### src/rtl/stopwatch_pkg.sv
// Shared definitions for the stopwatch counter: FSM encoding, value width
// and the wrap-around step used on every tick.
package stopwatch_pkg;

   localparam int VALUE_W = 16;

   typedef enum logic [1:0] {
      IDLE  = 2'd0,
      RUN   = 2'd1,
      PAUSE = 2'd2
   } sw_state_e;

   // One count step in either direction, wrapping between 0 and max_value.
   function automatic logic [VALUE_W-1:0] next_value(
      input logic [VALUE_W-1:0] cur,
      input logic               down,
      input logic [VALUE_W-1:0] max_value
   );
      logic [VALUE_W-1:0] res;
      if (down) begin
         res = (cur == '0) ? max_value : cur - VALUE_W'(1);
      end else begin
         res = (cur == max_value) ? '0 : cur + VALUE_W'(1);
      end
      return res;
   endfunction

endpackage

### src/rtl/stopwatch_counter_if.sv
// Board-side signal bundle of the stopwatch: raw controls in, count,
// run flag and display refresh clock out.
interface stopwatch_counter_if;
   import stopwatch_pkg::*;

   logic               btn_start_n;
   logic               btn_clear_n;
   logic               count_down;
   logic [VALUE_W-1:0] value;
   logic               running;
   logic               sel_clk;

   modport master (
      output btn_start_n, btn_clear_n, count_down,
      input  value, running, sel_clk
   );

   modport slave (
      input  btn_start_n, btn_clear_n, count_down,
      output value, running, sel_clk
   );

endinterface

### src/rtl/button_conditioner.sv
// Raw active-low push button -> synchronized, debounced pressed level plus a
// single-cycle pulse on each accepted press.
module button_conditioner #(
   parameter int DEBOUNCE_CYCLES = 120000
) (
   input  logic clk,
   input  logic rst_n,
   input  logic btn_n,
   output logic pressed,
   output logic press
);

   localparam int              CNT_W    = $clog2(DEBOUNCE_CYCLES + 1);
   localparam logic [CNT_W-1:0] CNT_LAST = CNT_W'(DEBOUNCE_CYCLES - 1);

   logic             sync1_q, sync2_q;
   logic             level_q, level_d;
   logic             press_q, press_d;
   logic [CNT_W-1:0] cnt_q, cnt_d;
   logic             raw_pressed;

   assign raw_pressed = ~sync2_q;

   // Any cycle where the input agrees with the accepted level restarts the count.
   always_comb begin
      level_d = level_q;
      cnt_d   = '0;
      if (raw_pressed != level_q) begin
         if (cnt_q == CNT_LAST) begin
            level_d = raw_pressed;
         end else begin
            cnt_d = cnt_q + CNT_W'(1);
         end
      end
      press_d = level_d & ~level_q;
   end

   always_ff @(posedge clk or negedge rst_n) begin
      if (!rst_n) begin
         sync1_q <= 1'b1;
         sync2_q <= 1'b1;
         level_q <= 1'b0;
         cnt_q   <= '0;
         press_q <= 1'b0;
      end else begin
         sync1_q <= btn_n;
         sync2_q <= sync1_q;
         level_q <= level_d;
         cnt_q   <= cnt_d;
         press_q <= press_d;
      end
   end

   assign pressed = level_q;
   assign press   = press_q;

endmodule

### src/rtl/stopwatch_counter.sv
// Stopwatch core: start/pause/clear FSM, tick prescaler, wrapping up/down
// counter and a free-running digit-select clock for the display stage.
module stopwatch_counter
   import stopwatch_pkg::*;
#(
   parameter int CLK_HZ          = 12000000,
   parameter int TICK_HZ         = 100,
   parameter int MAX_VALUE       = 9999,
   parameter int DEBOUNCE_CYCLES = 120000,
   parameter int SEL_DIV         = 3000
) (
   input  logic                clk,
   input  logic                rst_n,
   stopwatch_counter_if.slave  io
);

   localparam int                 PRESCALE = CLK_HZ / TICK_HZ;
   localparam int                 PS_W     = $clog2(PRESCALE);
   localparam logic [PS_W-1:0]    PS_LAST  = PS_W'(PRESCALE - 1);
   localparam int                 SEL_W    = $clog2(SEL_DIV + 1);
   localparam logic [SEL_W-1:0]   SEL_LAST = SEL_W'(SEL_DIV - 1);
   localparam logic [VALUE_W-1:0] MAX_V    = VALUE_W'(MAX_VALUE);

   logic start_level, start_press;
   logic clear_level, clear_press;
   logic unused_levels;

   button_conditioner #(.DEBOUNCE_CYCLES(DEBOUNCE_CYCLES)) u_start (
      .clk     (clk),
      .rst_n   (rst_n),
      .btn_n   (io.btn_start_n),
      .pressed (start_level),
      .press   (start_press)
   );

   button_conditioner #(.DEBOUNCE_CYCLES(DEBOUNCE_CYCLES)) u_clear (
      .clk     (clk),
      .rst_n   (rst_n),
      .btn_n   (io.btn_clear_n),
      .pressed (clear_level),
      .press   (clear_press)
   );

   assign unused_levels = start_level ^ clear_level;

   logic               dir_sync1_q, dir_sync2_q;
   sw_state_e          state_q, state_d;
   logic               running_q, running_d;
   logic [PS_W-1:0]    prescaler_q, prescaler_d;
   logic [VALUE_W-1:0] value_q, value_d;
   logic [SEL_W-1:0]   sel_cnt_q, sel_cnt_d;
   logic               sel_clk_q, sel_clk_d;
   logic               tick;

   assign tick = (state_q == RUN) && (prescaler_q == PS_LAST);

   // Clear outranks start; a start press on a tick still applies that tick.
   always_comb begin
      state_d     = state_q;
      value_d     = value_q;
      prescaler_d = prescaler_q;
      if (clear_press) begin
         state_d     = IDLE;
         value_d     = '0;
         prescaler_d = '0;
      end else begin
         case (state_q)
            IDLE: begin
               value_d     = '0;
               prescaler_d = '0;
               if (start_press) state_d = RUN;
            end
            RUN: begin
               prescaler_d = tick ? '0 : prescaler_q + PS_W'(1);
               if (tick) value_d = next_value(value_q, dir_sync2_q, MAX_V);
               if (start_press) state_d = PAUSE;
            end
            PAUSE: begin
               if (start_press) state_d = RUN;
            end
            default: begin
               state_d     = IDLE;
               value_d     = '0;
               prescaler_d = '0;
            end
         endcase
      end
      running_d = (state_d == RUN);

      sel_cnt_d = sel_cnt_q + SEL_W'(1);
      sel_clk_d = sel_clk_q;
      if (sel_cnt_q == SEL_LAST) begin
         sel_cnt_d = '0;
         sel_clk_d = ~sel_clk_q;
      end
   end

   always_ff @(posedge clk or negedge rst_n) begin
      if (!rst_n) begin
         dir_sync1_q <= 1'b0;
         dir_sync2_q <= 1'b0;
         state_q     <= IDLE;
         running_q   <= 1'b0;
         prescaler_q <= '0;
         value_q     <= '0;
         sel_cnt_q   <= '0;
         sel_clk_q   <= 1'b0;
      end else begin
         dir_sync1_q <= io.count_down;
         dir_sync2_q <= dir_sync1_q;
         state_q     <= state_d;
         running_q   <= running_d;
         prescaler_q <= prescaler_d;
         value_q     <= value_d;
         sel_cnt_q   <= sel_cnt_d;
         sel_clk_q   <= sel_clk_d;
      end
   end

   assign io.value   = value_q;
   assign io.running = running_q;
   assign io.sel_clk = sel_clk_q;

endmodule
### src/flat_wrapper.sv
// flat-port wrapper written by rule: the top's interface ports become plain ports
module stopwatch_counter_flat import stopwatch_pkg::*;
#(
   parameter int CLK_HZ          = 12000000,
   parameter int TICK_HZ         = 100,
   parameter int MAX_VALUE       = 9999,
   parameter int DEBOUNCE_CYCLES = 120000,
   parameter int SEL_DIV         = 3000
)
  (clk, rst_n, io_btn_start_n, io_btn_clear_n, io_count_down, io_value, io_running, io_sel_clk);
  stopwatch_counter_if io_i ();
  input  logic clk;
  input  logic rst_n;
  input wire logic [$bits(io_i.btn_start_n)-1:0] io_btn_start_n;
  input wire logic [$bits(io_i.btn_clear_n)-1:0] io_btn_clear_n;
  input wire logic [$bits(io_i.count_down)-1:0] io_count_down;
  output wire logic [$bits(io_i.value)-1:0] io_value;
  output wire logic [$bits(io_i.running)-1:0] io_running;
  output wire logic [$bits(io_i.sel_clk)-1:0] io_sel_clk;
  assign io_i.btn_start_n = io_btn_start_n;
  assign io_i.btn_clear_n = io_btn_clear_n;
  assign io_i.count_down = io_count_down;
  assign io_value = io_i.value;
  assign io_running = io_i.running;
  assign io_sel_clk = io_i.sel_clk;
  stopwatch_counter #(.CLK_HZ(CLK_HZ), .TICK_HZ(TICK_HZ), .MAX_VALUE(MAX_VALUE), .DEBOUNCE_CYCLES(DEBOUNCE_CYCLES), .SEL_DIV(SEL_DIV)) u_core (.clk(clk), .rst_n(rst_n), .io(io_i));
endmodule
### config.mk
export PLATFORM = ihp-sg13g2
export DESIGN_NAME = stopwatch_counter_flat
export DESIGN_NICKNAME = d
export VERILOG_FILES = /design/src/rtl/stopwatch_pkg.sv /design/src/rtl/stopwatch_counter_if.sv /design/src/rtl/button_conditioner.sv /design/src/rtl/stopwatch_counter.sv /design/src/flat_wrapper.sv
export SDC_FILE = /design/constraint.sdc
export NUM_CORES = 1
export LEC_CHECK = 0
export CORE_MARGIN = 30
export CORE_UTILIZATION = 45
export DETAILED_ROUTE_END_ITERATION = 12
export DONT_BUFFER_PORTS = 1
export PLACE_DENSITY = 0.61
export SYNTH_ARGS = -nofsm -noshare
export SYNTH_HDL_FRONTEND = slang
export SYNTH_SLANG_ARGS = --single-unit
### constraint.sdc
create_clock -name clk -period 3.8 [get_ports clk]
set_input_delay 0.76 -clock clk [delete_from_list [all_inputs] [get_ports clk]]
set_output_delay 0.76 -clock clk [all_outputs]
set_load 0.05 [all_outputs]
### ihp-sg13g2_excerpts/config.mk
# Excerpt of ihp-sg13g2/config.mk
# A value set with ?= is a default, which the design's own settings replace.
export DONT_USE_CELLS += \
sg13g2_lgcp_1 \
sg13g2_sighold \
sg13g2_slgcp_1 \
sg13g2_dfrbp_2
export IO_PLACER_V ?= Metal2
export IO_PLACER_H ?= Metal3
export CORE_MARGIN ?= 17.5
export PLACE_DENSITY ?= 0.65
export MIN_ROUTING_LAYER    ?= Metal2
export MAX_ROUTING_LAYER    ?= Metal5
### ihp-sg13g2_excerpts/tech.lef
# Excerpt of ihp-sg13g2/lef/sg13g2_tech.lef
LAYER Metal1
  TYPE ROUTING ;
  DIRECTION HORIZONTAL ;
  PITCH 0.42 ;
  WIDTH 0.16 ;
END Metal1
LAYER Metal2
  TYPE ROUTING ;
  DIRECTION VERTICAL ;
  PITCH 0.48 ;
  WIDTH 0.20 ;
END Metal2
LAYER Metal3
  TYPE ROUTING ;
  DIRECTION HORIZONTAL ;
  PITCH 0.42 ;
  WIDTH 0.20 ;
END Metal3
LAYER Metal4
  TYPE ROUTING ;
  DIRECTION VERTICAL ;
  PITCH 0.48 ;
  WIDTH 0.20 ;
END Metal4
LAYER Metal5
  TYPE ROUTING ;
  DIRECTION HORIZONTAL ;
  PITCH 0.42 ;
  WIDTH 0.20 ;
END Metal5
# Excerpt of ihp-sg13g2/lef/sg13g2_stdcell.lef
SITE CoreSite
  CLASS CORE ;
  SIZE 0.48 BY 3.78 ;
END CoreSite
### ihp-sg13g2_excerpts/setRC.tcl
# Excerpt of ihp-sg13g2/setRC.tcl
# kohm/um and pF/um, for estimates until the routed wires are extracted.
set_layer_rc -layer Metal2 -resistance 2.53519E-03 -capacitance 1.69121E-04
set_layer_rc -layer Metal3 -resistance 1.54329E-03 -capacitance 1.82832E-04
set_layer_rc -layer Metal4 -resistance 6.31424E-04 -capacitance 1.66454E-04
set_layer_rc -layer Metal5 -resistance 6.84051E-04 -capacitance 8.57431E-05
set_wire_rc -signal -resistance 2.07259E-03 -capacitance 1.73072E-04
set_wire_rc -clock -resistance 2.48603E-03 -capacitance 1.44812E-04
### ihp-sg13g2_excerpts/cells.lib
/* Parts of the Liberty data used for synthesis and timing (excerpt, values as in the source).
   Cells: for some kinds of gate, the type with the most instances after synthesis of run 1. Some
   cells of the worst setup path after synthesis of run 1 are included. Delay tables are given for
   some arcs of that path, cut to the rows and columns near its slews and loads. Of an arc's
   conditions, only those that set its delay on the path are kept. Everything else is left out. */
/* ihp-sg13g2/lib/sg13g2_stdcell_typ_1p20V_25C.lib */
library (sg13g2_stdcell_typ_1p20V_25C) {
  delay_model : table_lookup;
  capacitive_load_unit (1,pf);
  leakage_power_unit : "1pW";
  time_unit : "1ns";
  voltage_unit : "1V";
  input_threshold_pct_fall : 50;
  input_threshold_pct_rise : 50;
  nom_temperature : 25;
  nom_voltage : 1.2;
  output_threshold_pct_fall : 50;
  output_threshold_pct_rise : 50;
  slew_lower_threshold_pct_fall : 20;
  slew_lower_threshold_pct_rise : 20;
  slew_upper_threshold_pct_fall : 80;
  slew_upper_threshold_pct_rise : 80;
  operating_conditions (sg13g2_stdcell_typ_1p20V_25C) {
    process : 1;
    temperature : 25;
    voltage : 1.2;
  }
  lu_table_template (TIMING_DELAY_7x7ds1) {
    variable_1 : input_net_transition;
    variable_2 : total_output_net_capacitance;
  }
  cell (sg13g2_a22oi_1) {
    area : 10.8486;
    pin (Y) {
      direction : "output";
      function : "!((A1*A2)+(B1*B2))";
      max_capacitance : 0.3;
      timing () {
        related_pin : "B1";
        timing_sense : negative_unate;
        timing_type : combinational;
        when : "(A1 * !A2)";
        cell_fall (TIMING_DELAY_7x7ds1) {
          index_1 ("0.0186, 0.0966, 0.174");
          index_2 ("0.001, 0.0234, 0.039");
          values ( \
            "0.0392895, 0.132523, 0.196442", \
            "0.0650739, 0.169775, 0.234439", \
            "0.0807496, 0.201356, 0.269038" \
          );
        }
      }
    }
    pin (A1) {
      direction : "input";
      capacitance : 0.00310361;
    }
    pin (A2) {
      direction : "input";
      capacitance : 0.00309569;
    }
    pin (B1) {
      direction : "input";
      capacitance : 0.00303787;
    }
    pin (B2) {
      direction : "input";
      capacitance : 0.00301539;
    }
  }
  cell (sg13g2_buf_4) {
    area : 14.5152;
    pin (X) {
      direction : "output";
      function : "A";
      max_capacitance : 1.2;
      timing () {
        related_pin : "A";
        timing_sense : positive_unate;
        timing_type : combinational;
        cell_rise (TIMING_DELAY_7x7ds1) {
          index_1 ("0.0966, 0.174, 0.3294, 0.6408");
          index_2 ("0.001, 0.0936");
          values ( \
            "0.112562, 0.189354", \
            "0.142069, 0.221334", \
            "0.186016, 0.270647", \
            "0.250398, 0.343617" \
          );
        }
      }
    }
    pin (A) {
      direction : "input";
      capacitance : 0.00370215;
    }
  }
  cell (sg13g2_dfrbpq_1) {
    area : 48.9888;
    cell_leakage_power : 510.516;
    pin (Q) {
      direction : "output";
      function : "IQ";
      max_capacitance : 0.3;
      timing () {
        related_pin : "CLK";
        timing_sense : non_unate;
        timing_type : rising_edge;
        cell_rise (TIMING_DELAY_7x7ds1) {
          index_1 ("0.0186, 0.0966");
          index_2 ("0.039, 0.0648");
          values ( \
            "0.264872, 0.336742", \
            "0.303134, 0.374646" \
          );
        }
      }
    }
    pin (CLK) {
      direction : "input";
      capacitance : 0.00276968;
    }
    pin (D) {
      direction : "input";
      capacitance : 0.00141962;
    }
    pin (RESET_B) {
      direction : "input";
      capacitance : 0.00508666;
    }
    ff (IQ,IQN) {
      clear : "RESET_B'";
      clocked_on : "CLK";
      next_state : "D";
    }
  }
  cell (sg13g2_nand2_1) {
    area : 7.2576;
    cell_leakage_power : 81.2456;
    pin (Y) {
      direction : "output";
      function : "!(A*B)";
      max_capacitance : 0.3;
    }
    pin (A) {
      direction : "input";
      capacitance : 0.00288593;
    }
    pin (B) {
      direction : "input";
      capacitance : 0.00297812;
    }
  }
  cell (sg13g2_nand4_1) {
    area : 10.8864;
    pin (Y) {
      direction : "output";
      function : "!(A*B*C*D)";
      max_capacitance : 0.3;
      timing () {
        related_pin : "B";
        timing_sense : negative_unate;
        timing_type : combinational;
        cell_fall (TIMING_DELAY_7x7ds1) {
          index_1 ("0.0186, 0.0966");
          index_2 ("0.001, 0.0234, 0.039");
          values ( \
            "0.0712232, 0.249198, 0.371532", \
            "0.0971045, 0.281225, 0.404159" \
          );
        }
      }
    }
    pin (A) {
      direction : "input";
      capacitance : 0.00287103;
    }
    pin (B) {
      direction : "input";
      capacitance : 0.00301034;
    }
    pin (C) {
      direction : "input";
      capacitance : 0.00302907;
    }
    pin (D) {
      direction : "input";
      capacitance : 0.00299934;
    }
  }
  cell (sg13g2_nor2_1) {
    area : 7.2576;
    cell_leakage_power : 82.9235;
    pin (Y) {
      direction : "output";
      function : "!(A+B)";
      max_capacitance : 0.3;
    }
    pin (A) {
      direction : "input";
      capacitance : 0.00304068;
    }
    pin (B) {
      direction : "input";
      capacitance : 0.00291906;
    }
  }
  cell (sg13g2_o21ai_1) {
    area : 9.072;
    pin (Y) {
      direction : "output";
      function : "!((A1+A2)*B1)";
      max_capacitance : 0.3;
      timing () {
        related_pin : "A1";
        timing_sense : negative_unate;
        timing_type : combinational;
        cell_rise (TIMING_DELAY_7x7ds1) {
          index_1 ("0.0186, 0.0966");
          index_2 ("0.001, 0.0234");
          values ( \
            "0.0668415, 0.223627", \
            "0.0953483, 0.256032" \
          );
        }
      }
    }
    pin (A1) {
      direction : "input";
      capacitance : 0.00337155;
    }
    pin (A2) {
      direction : "input";
      capacitance : 0.0033406;
    }
    pin (B1) {
      direction : "input";
      capacitance : 0.00320963;
    }
  }
  cell (sg13g2_or2_1) {
    area : 9.072;
    pin (X) {
      direction : "output";
      function : "(A+B)";
      max_capacitance : 0.3;
      timing () {
        related_pin : "A";
        timing_sense : positive_unate;
        timing_type : combinational;
        cell_fall (TIMING_DELAY_7x7ds1) {
          index_1 ("0.174, 0.3294, 0.6408");
          index_2 ("0.001, 0.0234, 0.039");
          values ( \
            "0.142595, 0.209748, 0.246085", \
            "0.172335, 0.242905, 0.279786", \
            "0.213307, 0.291009, 0.328787" \
          );
        }
      }
    }
    pin (A) {
      direction : "input";
      capacitance : 0.00246875;
    }
    pin (B) {
      direction : "input";
      capacitance : 0.00229712;
    }
  }
  cell (sg13g2_xor2_1) {
    area : 14.5152;
    pin (X) {
      direction : "output";
      function : "(A^B)";
      max_capacitance : 0.3;
      timing () {
        related_pin : "B";
        timing_sense : positive_unate;
        timing_type : combinational;
        when : "!A";
        cell_rise (TIMING_DELAY_7x7ds1) {
          index_1 ("0.174, 0.3294, 0.6408");
          index_2 ("0.001, 0.0234");
          values ( \
            "0.127468, 0.258204", \
            "0.158904, 0.289961", \
            "0.203132, 0.33678" \
          );
        }
      }
    }
    pin (A) {
      direction : "input";
      capacitance : 0.00574527;
    }
    pin (B) {
      direction : "input";
      capacitance : 0.00513561;
    }
  }
}
* Word-level counts from Yosys, hierarchy flattened
Cells that the tools add are included.
** Word-level totals
- Register bits :: 93
- Latch bits :: 0
- Memory bits (writable) :: 0
- Memory bits (read-only) :: 0
- Input port bits :: 5
- Output and inout bits :: 18
- Word-level logic and storage cells :: 70
- Memories :: 0
** Cells by class
- Add/subtract/negate cells :: 6
- Multipliers :: 0
- Divide/modulo/power cells :: 0
- Magnitude comparators :: 0
- Eq/ne operators :: 12
- Shifts and indexed selects :: 0
- Muxes and demuxes :: 22
- Bitwise logic cells :: 7
- Reductions and logical operators :: 5
** Operators by type and width (number)
- $mux W17 :: 6
- $mux W16 :: 5
- $add A17 B1 Y17 const B :: 3
- $eq A17 B17 Y1 const B :: 3
- $pmux W17 S2 :: 1
- $pmux W16 S2 :: 1
- $add A16 B1 Y16 const B :: 1
- $eq A16 B14 Y1 const B :: 1
- $logic_not A16 Y1 :: 1
- $sub A16 B1 Y16 const B :: 1
- $add A12 B1 Y12 const B :: 1
- $eq A12 B12 Y1 const B :: 1
- $mux W12 :: 1
- $mux W2 :: 3
- $not A1 Y1 :: 5
- $eq A2 B1 Y1 const B :: 2
- $mux W1 :: 4
- $pmux W2 S2 :: 1
- $ne A3 B2 Y1 const B :: 1
- $and A1 B1 Y1 :: 2
- $eq A2 B2 Y1 const B :: 1
- $logic_not A2 Y1 :: 1
- $ne A1 B1 Y1 :: 2
- $ne A2 B2 Y1 const B :: 1
- other kinds (3) :: 3

* Logic depth before layout (Yosys ltp)
Gate-level depths: netlist of run 1.
- Depth in word-level cells :: 6
- Depth in mapped cells :: 10
- Gate-level depth less buffers :: 6

* Modules after synthesis
Synthesis of run 1 repeated with hierarchy kept, for this count alone.
** Second synthesis, totals
- Cell total of the unflattened synthesis :: 589
- Area total of the unflattened synthesis :: 9407.6 µm²
** By module, submodules not included
- stopwatch_counter :: instances 1, cells each 391, area each 5778.8 µm², seq. area each 2449.4 µm²
- button_conditioner :: instances 2, cells each 99, area each 1814.4 µm², seq. area each 1028.8 µm²

* Worst setup path after synthesis of run 1
OpenSTA, ideal clock, no wires.
- Path type :: reg-to-reg
- Start :: register u_core.value_q[0], in the netlist u_core.io.value[0]
- End :: register u_core.value_q[15], in the netlist u_core.io.value[15]
- Setup time :: 0.128 ns
- Arrival time :: 1.316 ns
- Required time :: 3.672 ns
- Slack :: 2.356 ns
- Cell stages (with the launch flop) :: 8
- Buffers on the path :: 1
- Period minus slack after synthesis :: 1.444 ns
- Cells stage by stage :: dfrbpq_1 buf_4 nand4_1 or2_1 nor4_1 xor2_1 a22oi_1 o21ai_1
** On the way
- Cells in the longest elaborated chain, start to end :: 6
- Elaborated cells on any way between the ends :: 10
- Classes of those cells :: 2 x add/sub; 1 x eq/ne; 6 x mux; 1 x reduce/logical
** Ends and longest elaborated chain
- start, declared :: line stopwatch_counter.sv:50 : logic [VALUE_W-1:0] value_q, value_d;
- start signal, assigned :: line stopwatch_counter.sv:114 : value_q <= value_d;
- $add A16 B1 Y16 (tied with other cells) :: line stopwatch_pkg.sv:23 : res = (cur == max_value) ? '0 : cur + VALUE_W'(1);
- $mux W16, on equally long branches :: line stopwatch_pkg.sv:23, stopwatch_pkg.sv:21
- $mux W16 (*) :: line stopwatch_pkg.sv:20 : if (down) begin
- $mux W16 (*) :: line stopwatch_counter.sv:75 : if (tick) value_d = next_value(value_q, dir_sync2_q, MAX_V);
- $pmux W16 S2 (*) :: line stopwatch_counter.sv:67 : case (state_q)
- $mux W16 (*) :: line stopwatch_counter.sv:62 : if (clear_press) begin
Every way passes the cells marked *; elsewhere a longest branch is shown, timed or not. The select of a mux whose other input is x is not followed.
A chain may end at the register's enable or synchronous reset.

* Worst setup path in the final report of run 1
- Start :: register u_core.prescaler_q[0]
- End :: register u_core.value_q[13], in the netlist u_core.io.value[13]
** On the way
- Cells in the longest elaborated chain, start to end :: 4
** Ends and longest elaborated chain
- start, declared :: line stopwatch_counter.sv:49 : logic [PS_W-1:0] prescaler_q, prescaler_d;
- start signal, assigned :: line stopwatch_counter.sv:113 : prescaler_q <= prescaler_d;
- $eq A17 B17 Y1 :: line stopwatch_counter.sv:55 : assign tick = (state_q == RUN) && (prescaler_q == PS_LAST);
- $logic_and A1 B1 Y1 :: line stopwatch_counter.sv:55
- $ne A3 B2 Y1 (no line)
- $reduce_and A2 Y1 (no line)
No other way between the ends.

* Use of the excerpt's cells after synthesis of run 1
** Cells by type
- dfrbpq_1 :: number 92, total area 4507.0 µm²
- nor2_1 :: number 78, total area 566.1 µm²
- nand2_1 :: number 40, total area 290.3 µm²
- o21ai_1 :: number 37, total area 335.7 µm²
- xor2_1 :: number 31, total area 450.0 µm²
- nand4_1 :: number 18, total area 196.0 µm²
- a22oi_1 :: number 9, total area 97.6 µm²
- buf_4 :: number 8, total area 116.1 µm²
- or2_1 :: number 6, total area 54.4 µm²
- other types (26) :: number 211, total area 2373.2 µm²
- all cells :: number 530, total area 8986.4 µm²

* Cell delays on the worst setup path before layout of run 1
OpenSTA, ideal clock, no wires.
** Launch
- Path type :: reg-to-reg
- Launch clock arrival :: 0.0000 ns
** Arcs
- dfrbpq_1 :: arc CLK to Q, transitions rise to rise, slew at the input 0.0000 ns, fanout 2, output load 0.0539 pF, cell delay 0.2972 ns, output arrival 0.2972 ns
- buf_4 :: arc A to X, transitions rise to rise, slew at the input 0.2252 ns, fanout 9, output load 0.0314 pF, cell delay 0.1831 ns, output arrival 0.4803 ns
- nand4_1 :: arc B to Y, transitions rise to fall, slew at the input 0.0562 ns, fanout 5, output load 0.0145 pF, cell delay 0.1927 ns, output arrival 0.6730 ns
- or2_1 :: arc A to X, transitions fall to fall, slew at the input 0.2057 ns, fanout 2, output load 0.0057 pF, cell delay 0.1629 ns, output arrival 0.8359 ns
- nor4_1 :: arc D to Y, transitions fall to rise, slew at the input 0.0392 ns, fanout 2, output load 0.0084 pF, cell delay 0.1664 ns, output arrival 1.0023 ns
- xor2_1 :: arc B to X, transitions rise to rise, slew at the input 0.2035 ns, fanout 1, output load 0.0032 pF, cell delay 0.1461 ns, output arrival 1.1484 ns
- a22oi_1 :: arc B1 to Y, transitions rise to fall, slew at the input 0.0783 ns, fanout 1, output load 0.0033 pF, cell delay 0.0694 ns, output arrival 1.2178 ns
- o21ai_1 :: arc A1 to Y, transitions fall to rise, slew at the input 0.0961 ns, fanout 1, output load 0.0014 pF, cell delay 0.0981 ns, output arrival 1.3159 ns
** At the end point
- Arrival time :: 1.3159 ns
- Required time :: 3.6721 ns
- Slack :: 2.3562 ns

==> flow_summary.toml, run 1 <==
[sta]
fanout_violations = 1
max_freq_mhz = 539
setup_viol_count_final = 0
clock_skew_ns = 0.00429
finalSetupTns_ns = 0
rsz0062_at_grt = "no"
maxSlewHeadroom_pct = 79.7
worstMarginPinSlew_ns = 0.508
period_share_pct = 48.8
maxSlewViolCount = 0
hold_viol = 0
min_period_ns = 1.86

[placement]
place_congestion = 0.492
hpwl_um = 9180
io_buffers = 0

[pwr]
total_power_mw = 2.26
p_leak_nw = 697
power.density_nw_per_um2 = 240
peakVddDrop_mv = 2.71

[synth]
yosys_register_bits = 92
syn-num-nets = 535
yosysTopAreaCellShare_pct = 50.2
synth_area_um2 = 8990
ys_seq_area_share_pct = 50.2
synth_compound_area_share_pct = 7.41
avgSynthCellArea_um2 = 17.0
synth_area_leaders = "dfrbpq_1, nor2_1, xor2_1, xnor2_1, o21ai_1"
synth_comb_area_leader = "simple AND/OR/NAND/NOR gates"
synthCells = 530
yosysTopAreaCell = "dfrbpq_1"
muxShareOfSynthArea_pct = 1.01
yosysWarnings = 1
synth_xor_area_share_pct = 9.69
synth.most_common_cell = "dfrbpq_1"
synth.distinct_cells = 35
synth_simple_gate_area_share_pct = 25.1
synth_ff_type = "dfrbpq_1"
yosys-top-cells-count = "dfrbpq_1, nor2_1, nand2_1"

[setup_path]
startpoint = "u_core.prescaler_q[0]"
crit_cells = 7
critPathArrivalTime_ns = 2.01
start_kind = "flop"
crit_buf_inv = 1
cp_cell_sequence = "and4_1 -> and4_2 -> nand3_1 -> buf_1 -> nor3_1 -> a221oi_1 -> o21ai_1"
reg2reg_from = "u_core.prescaler_q[0]"
ff2ff_path_depth = 7
worstPathMaxFanout = 8
required_ns = 3.95
critPathSlowestCell = "nand3_1"
end_kind = "flop"
worstSetupPathType = "reg2reg"
cp_top_family = "simple AND/OR/NAND/NOR gates"
cp_slowest_stage_delay_ns = 0.32

[route]
via_per_inst = 6.74
dr.pass1.iters = 4
wl_per_cell_um = 24.8
drcViolationCount = 0
ant_nets = 0
metal2_length_um = 6920
metal4WireLength_um = 253
vias = 3593
drt_wl_total_um = 13200
drt_iter0_markers = 176
dr_wl_metal3_um = 6070

[finish]
layout-drive-gt1-share_pct = 5.07
layout.nets = 536
area_delta_synth_final_pct = 4.64
fillers = 1105
antenna_cells = 0

[run_status]
status = "complete, but fails checks"
violations = "max-fanout violations"

[clock_tree]
cts_hold_buf = 0
clockBufferDepth = 2
postCtsSetupBuffers = 0
cts_tree = "done"
htreeDepth = 4
clk_latency_ns = 0.29
postCtsResizedCells = 0
cts-buffers-inserted = 17
clk_pin_slew_ns = 0.03
cts.sinks = 92
clockRootBuffer = "buf_8"

[die]
die-width_um = 201
dieArea_um2 = 40500
n_tap_cell = 0
coreArea_um2 = 19700
num_rows = 37
ios = 23
dieHeight_um = 201
start_util_pct = 45.7

[global_route]
grt_max_degree = 93
grt_overflow = 0
first_global_vias = 3547
grt_use_total_pct = 4.52
antenna_found_initial = 0
grt_first_pass_wirelength_um = 21300

[worst_hold_path]
worstHoldPathCells = 0
hp-start = "u_core.u_clear.sync1_q"
hp-class = "reg2reg"

[flow_run]
drv_cap = 0
==> placed cells by master, fill, tap and decap left out, types with 2 or more instances in the layout <==
master and instances:
and3_1 5, a21oi_1 15, xor2_1 31, and2_1 10
or2_1 6, nand3b_1 2, nor4_2 4, a221oi_1 4
inv_1 27, dfrbpq_1 92, buf_16 16, a22oi_1 9
nor4_1 8, buf_1 16, nand2b_1 11, nor2b_1 2
nor3_2 2, and4_1 11, nor2_1 78, o21ai_1 37
nor3_1 20, nand2_1 40, nand4_1 18, nand3_1 26
a21o_1 3, mux2_1 5, xnor2_1 29
==> logic make-up (layout without fill, tap and decap cells) <==
| kind of cell | count (synthesis) | after routing |
|---|---|---|
| AND/OR/NAND/NOR | 248 | 248 |
| flip-flops | 92 | 92 |
| AO/OA/AOI/OAI | 68 | 68 |
| XOR/XNOR | 60 | 60 |
| buffers and inverters | 57 | 60 |
| multiplexers | 5 | 5 |
==> area by class of cell <==
cell class                      count  area (um^2)  share of cell area, %
Timing Repair Buffer               16          116                   1.23
Inverter                           23          125                   1.33
Clock buffer                       17          749                   7.97
Multi-Input combinational cell    381         3880                   41.3
Sequential cell                    92         4510                   47.9
Clock inverter                      4         21.8                  0.232
==> path summary, 6_finish.rpt <==
kind	end	slack (ns)
min in group asynchronous	u_core.u_clear.cnt_q[4]	0.58
max in group asynchronous	u_core.sel_cnt_q[7]	3.16
worst min-delay path	u_core.u_clear.sync2_q	0.19
worst min register to register	u_core.u_clear.sync2_q	0.19
worst max-delay path	u_core.io.value[13]	1.94
worst max register to register	u_core.io.value[13]	1.94
==> worst register-to-register path, delay by kind of cell (launching register included) <==
kind / cells / stage delay (ns)
and+or+nand+nor: 4 / 1.01
buffers and inverters: 1 / 0.24
AOI/OAI and AO/OA: 2 / 0.24
DFF: 1 / 0.23
==> where the power goes <==
part	total [mW]	switching (mW)	internal, mW
sequential	1.32	0.00468	1.31
combinational	0.0168	0.0104	0.00630
clock	0.924	0.291	0.632
total	2.26	0.306	1.95
==> state kept, by name, indices dropped and copies added, names as in the netlist, 2 cells and up <==
register,flops
u_core.io.value,16
u_core.prescaler_q,17
u_core.sel_cnt_q,12
u_core.state_q,2
u_core.u_clear.cnt_q,17
u_core.u_start.cnt_q,17
==> layer usage <==
| metal | global-route usage [%] | up-vias | share of wire, % |
|---|---|---|---|
| Metal5 | 0 | - | 0 |
| Metal4 | 0 | 0 | 1.9 |
| Metal3 | 7.42 | 54 | 46 |
| Metal2 | 11.1 | 1658 | 52 |
| Metal1 | - | 1881 | - |
==> through the flow <==
step / hold WS (ns) / instances / setup WS [ns] / util, % / instance area (um^2)
4_1_cts: 0.194 / 533 / 1.96 / 47.8 / 9400
3_3_place_gp: 0.185 / 512 / 2.03 / 43.9 / 8630
2_1_floorplan: 0.184 / 530 / 2.36 / - / 8990
5_1_grt: 0.196 / 533 / 1.85 / 47.8 / 9400
6_report: 0.193 / 533 / 1.94 / 47.8 / 9400
3_5_place_dp: 0.186 / 512 / 1.99 / 43.9 / 8630
No activity file was read; power rests on OpenSTA's default activity.
==> run 2, diff against run 1 <==
clock period = 1.74 ns   (was 3.8 ns; I/O delays follow)
==> run 2 against run 1 <==
Effect of this change:
- the flow still finishes with violations (max-fanout violations)
- fmax rose by 21%
- first-iteration DRC count is 51% higher
- utilization is 0.77 points higher
- clock-buffer cell count is the same
- global-route usage hardly changed
- worst hold slack worse by 0.11 ns
- clock power up 120%
- cell count grew 3.8%
- die area unchanged
- sequential share of layout area decreased by 0.76 points
- sequential power up 120%
==> flow_summary.toml, run 2 (synthesis gave the netlist of run 1 again) <==
[die]
coreArea_um2 = 19700
dieHeight_um = 201
die-width_um = 201
ios = 23
num_rows = 37
dieArea_um2 = 40500
n_tap_cell = 0
start_util_pct = 45.7

[placement]
hpwl_um = 9210
dpl.cell_count = 532
place_congestion = 0.489
io_buffers = 0

[global_route]
antenna_found_initial = 0
first_global_vias = 3724
grt_use_total_pct = 4.51
grt_first_pass_wirelength_um = 21500
grt_max_degree = 93
grt_overflow = 0

[sta]
rsz0062_at_grt = "no"
maxSlewHeadroom_pct = 81.6
worstMarginPinSlew_ns = 0.462
maxSlewViolCount = 0
hold_viol = 0
hold_ws_ns = 0.0830
fanout_violations = 1
max_freq_mhz = 653
period_share_pct = 88.1
clock_skew_ns = 0.00397
finalSetupTns_ns = 0
min_period_ns = 1.53
setup_viol_count_final = 0

[finish]
layout.nets = 556
layout_commonest_cell = "dfrbpq_1"
layout-drive-gt1-share_pct = 5.06
final_cell_mix = "dfrbpq_1, nor2_1, nand2_1, o21ai_1, buf_1"
final_cells = 553
antenna_cells = 0
reg_top3 = "u_core.prescaler_q x17, u_core.u_clear.cnt_q x17, u_core.u_start.cnt_q x17"
area_delta_synth_final_pct = 6.34

[setup_path]
worstSetupPathType = "reg2reg"
start_kind = "flop"
critPathArrivalTime_ns = 1.69
required_ns = 1.90
worstPathMaxFanout = 7
end_kind = "flop"

[clock_tree]
clk_pin_slew_ns = 0.03
postCtsResizedCells = 0
htreeDepth = 4
clockBufferDepth = 2
clk_latency_ns = 0.29
cts_tree = "done"
clockRootBuffer = "buf_8"
cts-buffers-inserted = 17
cts.sinks = 92
cts_hold_buf = 0
postCtsSetupBuffers = 0

[run_status]
status = "complete, but fails checks"
violations = "max-fanout violations"

[route]
metal4WireLength_um = 481
metal2_length_um = 6610
vias = 3698
via_per_inst = 6.69
dr.pass1.iters = 4
wl_per_cell_um = 23.5
ant_nets = 0
dr_wl_metal3_um = 5870
drt_wl_total_um = 13000
drt_iter0_markers = 265
drcViolationCount = 0

[pwr]
total_power_mw = 4.93
peakVddDrop_mv = 4.82
power.density_nw_per_um2 = 515
p_leak_nw = 684

[worst_hold_path]
hp-class = "in2reg"

[flow_run]
drv_cap = 0
run 2: worst paths after layout:
path	end	from	cells after the start	slack, ns
max reg2reg	u_core.io.value[10]	u_core.prescaler_q[0]	7	0.21
min reg2reg	u_core.u_clear.sync2_q	u_core.u_clear.sync1_q	0	0.19
min in group asynchronous	u_core.u_clear.cnt_q[5]	rst_n	0	0.17
max in group asynchronous	u_core.sel_cnt_q[7]	rst_n	0	1.50
max	u_core.io.value[10]	u_core.prescaler_q[0]	7	0.21
min	u_core.dir_sync1_q	io_count_down	0	0.08
run 2: where the power goes:
part / switching [mW] / internal [mW] / total (mW)
sequential: 0.00989 / 2.87 / 2.88
combinational: 0.0219 / 0.0138 / 0.0357
clock: 0.630 / 1.38 / 2.01
total: 0.662 / 4.26 / 4.93
run 2: final cells by class:
type | count | area (um^2)
Fill cell | 1111 | 10100
Clock inverter | 4 | 21.8
Timing Repair Buffer | 36 | 269
Sequential cell | 92 | 4510
Clock buffer | 17 | 749
Inverter | 23 | 125
Multi-Input combinational cell | 381 | 3880
run 2: per-layer routing:
metal / track usage [%] / vias to the layer above / part of all wire, %
Metal1: - / 1920 / -
Metal2: 10.8 / 1679 / 51
Metal3: 7.45 / 94 / 45
Metal5: 0 / - / 0.42
Metal4: 0.122 / 5 / 3.7
run 2: worst max-delay path, stage by stage (launching register included):
cell	delay, ns
dfrbpq_1	0.24
and4_1	0.19
and4_2	0.21
nand3_1	0.29
buf_1	0.21
nor3_1	0.13
o21ai_1	0.08
o21ai_1	0.05
run 2: per-stage QoR:
| step | setup slack, ns | utilization, % | area, um^2 |
|---|---|---|---|
| floorplan | 0.296 | - | 8990 |
| global placement | 0.274 | 44.7 | 8790 |
| detailed placement | 0.229 | 44.7 | 8790 |
| CTS | 0.217 | 48.6 | 9560 |
| global route | 0.0639 | 48.6 | 9560 |
| finish | 0.207 | 48.6 | 9560 |
==> run 3, diff against run 2 <==
CORE_UTILIZATION = 24   (was 45)
MAX_ROUTING_LAYER = Metal4   (was default)
PLACE_DENSITY = 0.38   (was 0.61)
clock period = 1.25 ns   (was 1.74 ns; I/O delays follow)
==> run 3 against run 2 <==
Effect of this change:
- the run ends with max-fanout violations, negative setup slack unresolved
- sequential power increased by 39%
- utilization decreased by 20 points
- clock skew increased by 0.00052 ns
- critical path type unchanged
- critical endpoint unchanged
- highest routed layer is now Metal4
==> flow_summary.toml, run 3 (synthesis gave the netlist of run 1 again) <==
[run_status]
status = "complete, but fails checks"
violations = "max-fanout violations, negative setup slack"

[global_route]
antenna_found_initial = 0
grt_max_degree = 93
grt_first_pass_wirelength_um = 25500
grt_use_total_pct = 4.61
grt_overflow = 0
first_global_vias = 4065

[pwr]
p_leak_nw = 1710
total_power_mw = 7.05
peakVddDrop_mv = 6.75
power.density_nw_per_um2 = 660

[route]
drcViolationCount = 0
dr_wl_metal3_um = 6820
via_per_inst = 6.02
wl_per_cell_um = 24.2
drt_iter0_markers = 152
ant_nets = 0
vias = 3944
drt_wl_total_um = 15900
metal4WireLength_um = 233
dr.pass1.iters = 4
metal2_length_um = 8800

[setup_path]
cp_top_family = "simple AND/OR/NAND/NOR gates"
worstSetupPathType = "reg2reg"
crit_buf_inv = 3
cp_slowest_stage_delay_ns = 0.21
required_ns = 1.41
rrSetupSlack_ns = -0.06
start_kind = "flop"
critPathArrivalTime_ns = 1.47
worstPathMaxFanout = 6
cp_cell_sequence = "and4_1 -> and4_2 -> nand3_1 -> buf_8 -> buf_8 -> buf_16 -> nor3_2 -> o21ai_1 -> o21ai_1"
critPathSlowestCell = "and4_2"
end_kind = "flop"

[clock_tree]
cts.sinks = 92
clockRootBuffer = "buf_8"
clk_latency_ns = 0.30
cts_tree = "done"
clk_pin_slew_ns = 0.03
cts-buffers-inserted = 17
htreeDepth = 4
clockBufferDepth = 2

[finish]
area_delta_synth_final_pct = 18.8
reg_top3 = "u_core.prescaler_q x17, u_core.u_clear.cnt_q x17, u_core.u_start.cnt_q x17"
layout.nets = 647
layout_commonest_cell = "buf_1"
antenna_cells = 0
layout-drive-gt1-share_pct = 13.6
final_cell_mix = "buf_1, dfrbpq_1, nor2_1, nand2_1, o21ai_1"

[placement]
io_buffers = 0
hpwl_um = 11000
place_congestion = 0.579
dp_worst_setup_slack_ns = -0.0690

[die]
coreArea_um2 = 37200
n_tap_cell = 0
start_util_pct = 24.2
die-width_um = 254
ios = 23
dieArea_um2 = 64300
dieHeight_um = 254
num_rows = 51

[sta]
fanout_violations = 1
max_freq_mhz = 761
min_period_ns = 1.31
worstMarginPinSlew_ns = 0.311
clock_skew_ns = 0.00449
hold_viol = 0
period_share_pct = 105
maxSlewViolCount = 0
setup_viol_count_final = 5
layout_setup_ws_ns = -0.0640
maxSlewHeadroom_pct = 87.6
rsz0062_at_grt = "yes"

[worst_hold_path]
hp-class = "in2async"

[flow_run]
drv_cap = 0
run 3: power by group:
group	switching (mW)	total, mW	internal [mW]
Clock	0.950	2.97	2.02
Combinational	0.0414	0.0711	0.0296
Sequential	0.00966	4.00	3.99
Total	1.00	7.05	6.05
run 3: layout make-up:
cell class	instances	area [um^2]
flip-flops and latches	92	4530
clock buffers	28	829
fillers	2513	26500
inverters	23	127
repair buffers	127	1150
clock inverters	4	21.8
multi-input cells	381	4020
run 3: per-stage QoR:
| step | TNS [ns] | instance area, um^2 | instances | utilization, % | hold WS [ns] |
|---|---|---|---|---|---|
| after detailed placement | -0.0961 | 9380 | 601 | 25.2 | 0.184 |
| after CTS | -0.0569 | 10400 | 642 | 27.9 | 0.101 |
| after global routing | -1.71 | 10700 | 655 | 28.7 | 0.127 |
| after global placement | -0.567 | 9380 | 601 | 25.2 | 0.191 |
| after floorplan | -1.02 | 9030 | 530 | - | 0.184 |
| final | -0.149 | 10700 | 655 | 28.7 | 0.0650 |
run 3: path summary, 6_finish.rpt:
| kind | startpoint | to | depth (start not counted) |
|---|---|---|---|
| setup reg to reg | u_core.prescaler_q[15] | u_core.io.value[10] | 9 |
| max in group asynchronous | rst_n | u_core.io.value[10] | 0 |
| hold reg to reg | u_core.u_clear.sync1_q | u_core.u_clear.sync2_q | 0 |
| hold / removal | rst_n | u_core.u_clear.cnt_q[14] | 0 |
| min in group clk | u_core.u_clear.sync1_q | u_core.u_clear.sync2_q | 0 |
| setup / recovery | u_core.prescaler_q[15] | u_core.io.value[10] | 9 |
run 3: repair_timing:
item,in CTS,in global routing
setup buffers,6,14
resized for setup,8,30
hold buffers,3,0
pin swaps,6,38
hold endpoints to repair,3,0
setup endpoints to repair,15,33
run 3: metal layers:
| layer | track usage (%) | share of wire, % |
|---|---|---|
| Metal2 | 8.23 | 56 |
| Metal3 | 5.39 | 43 |
| Metal4 | 0 | 1.5 |
| Metal5 | - | 0 |
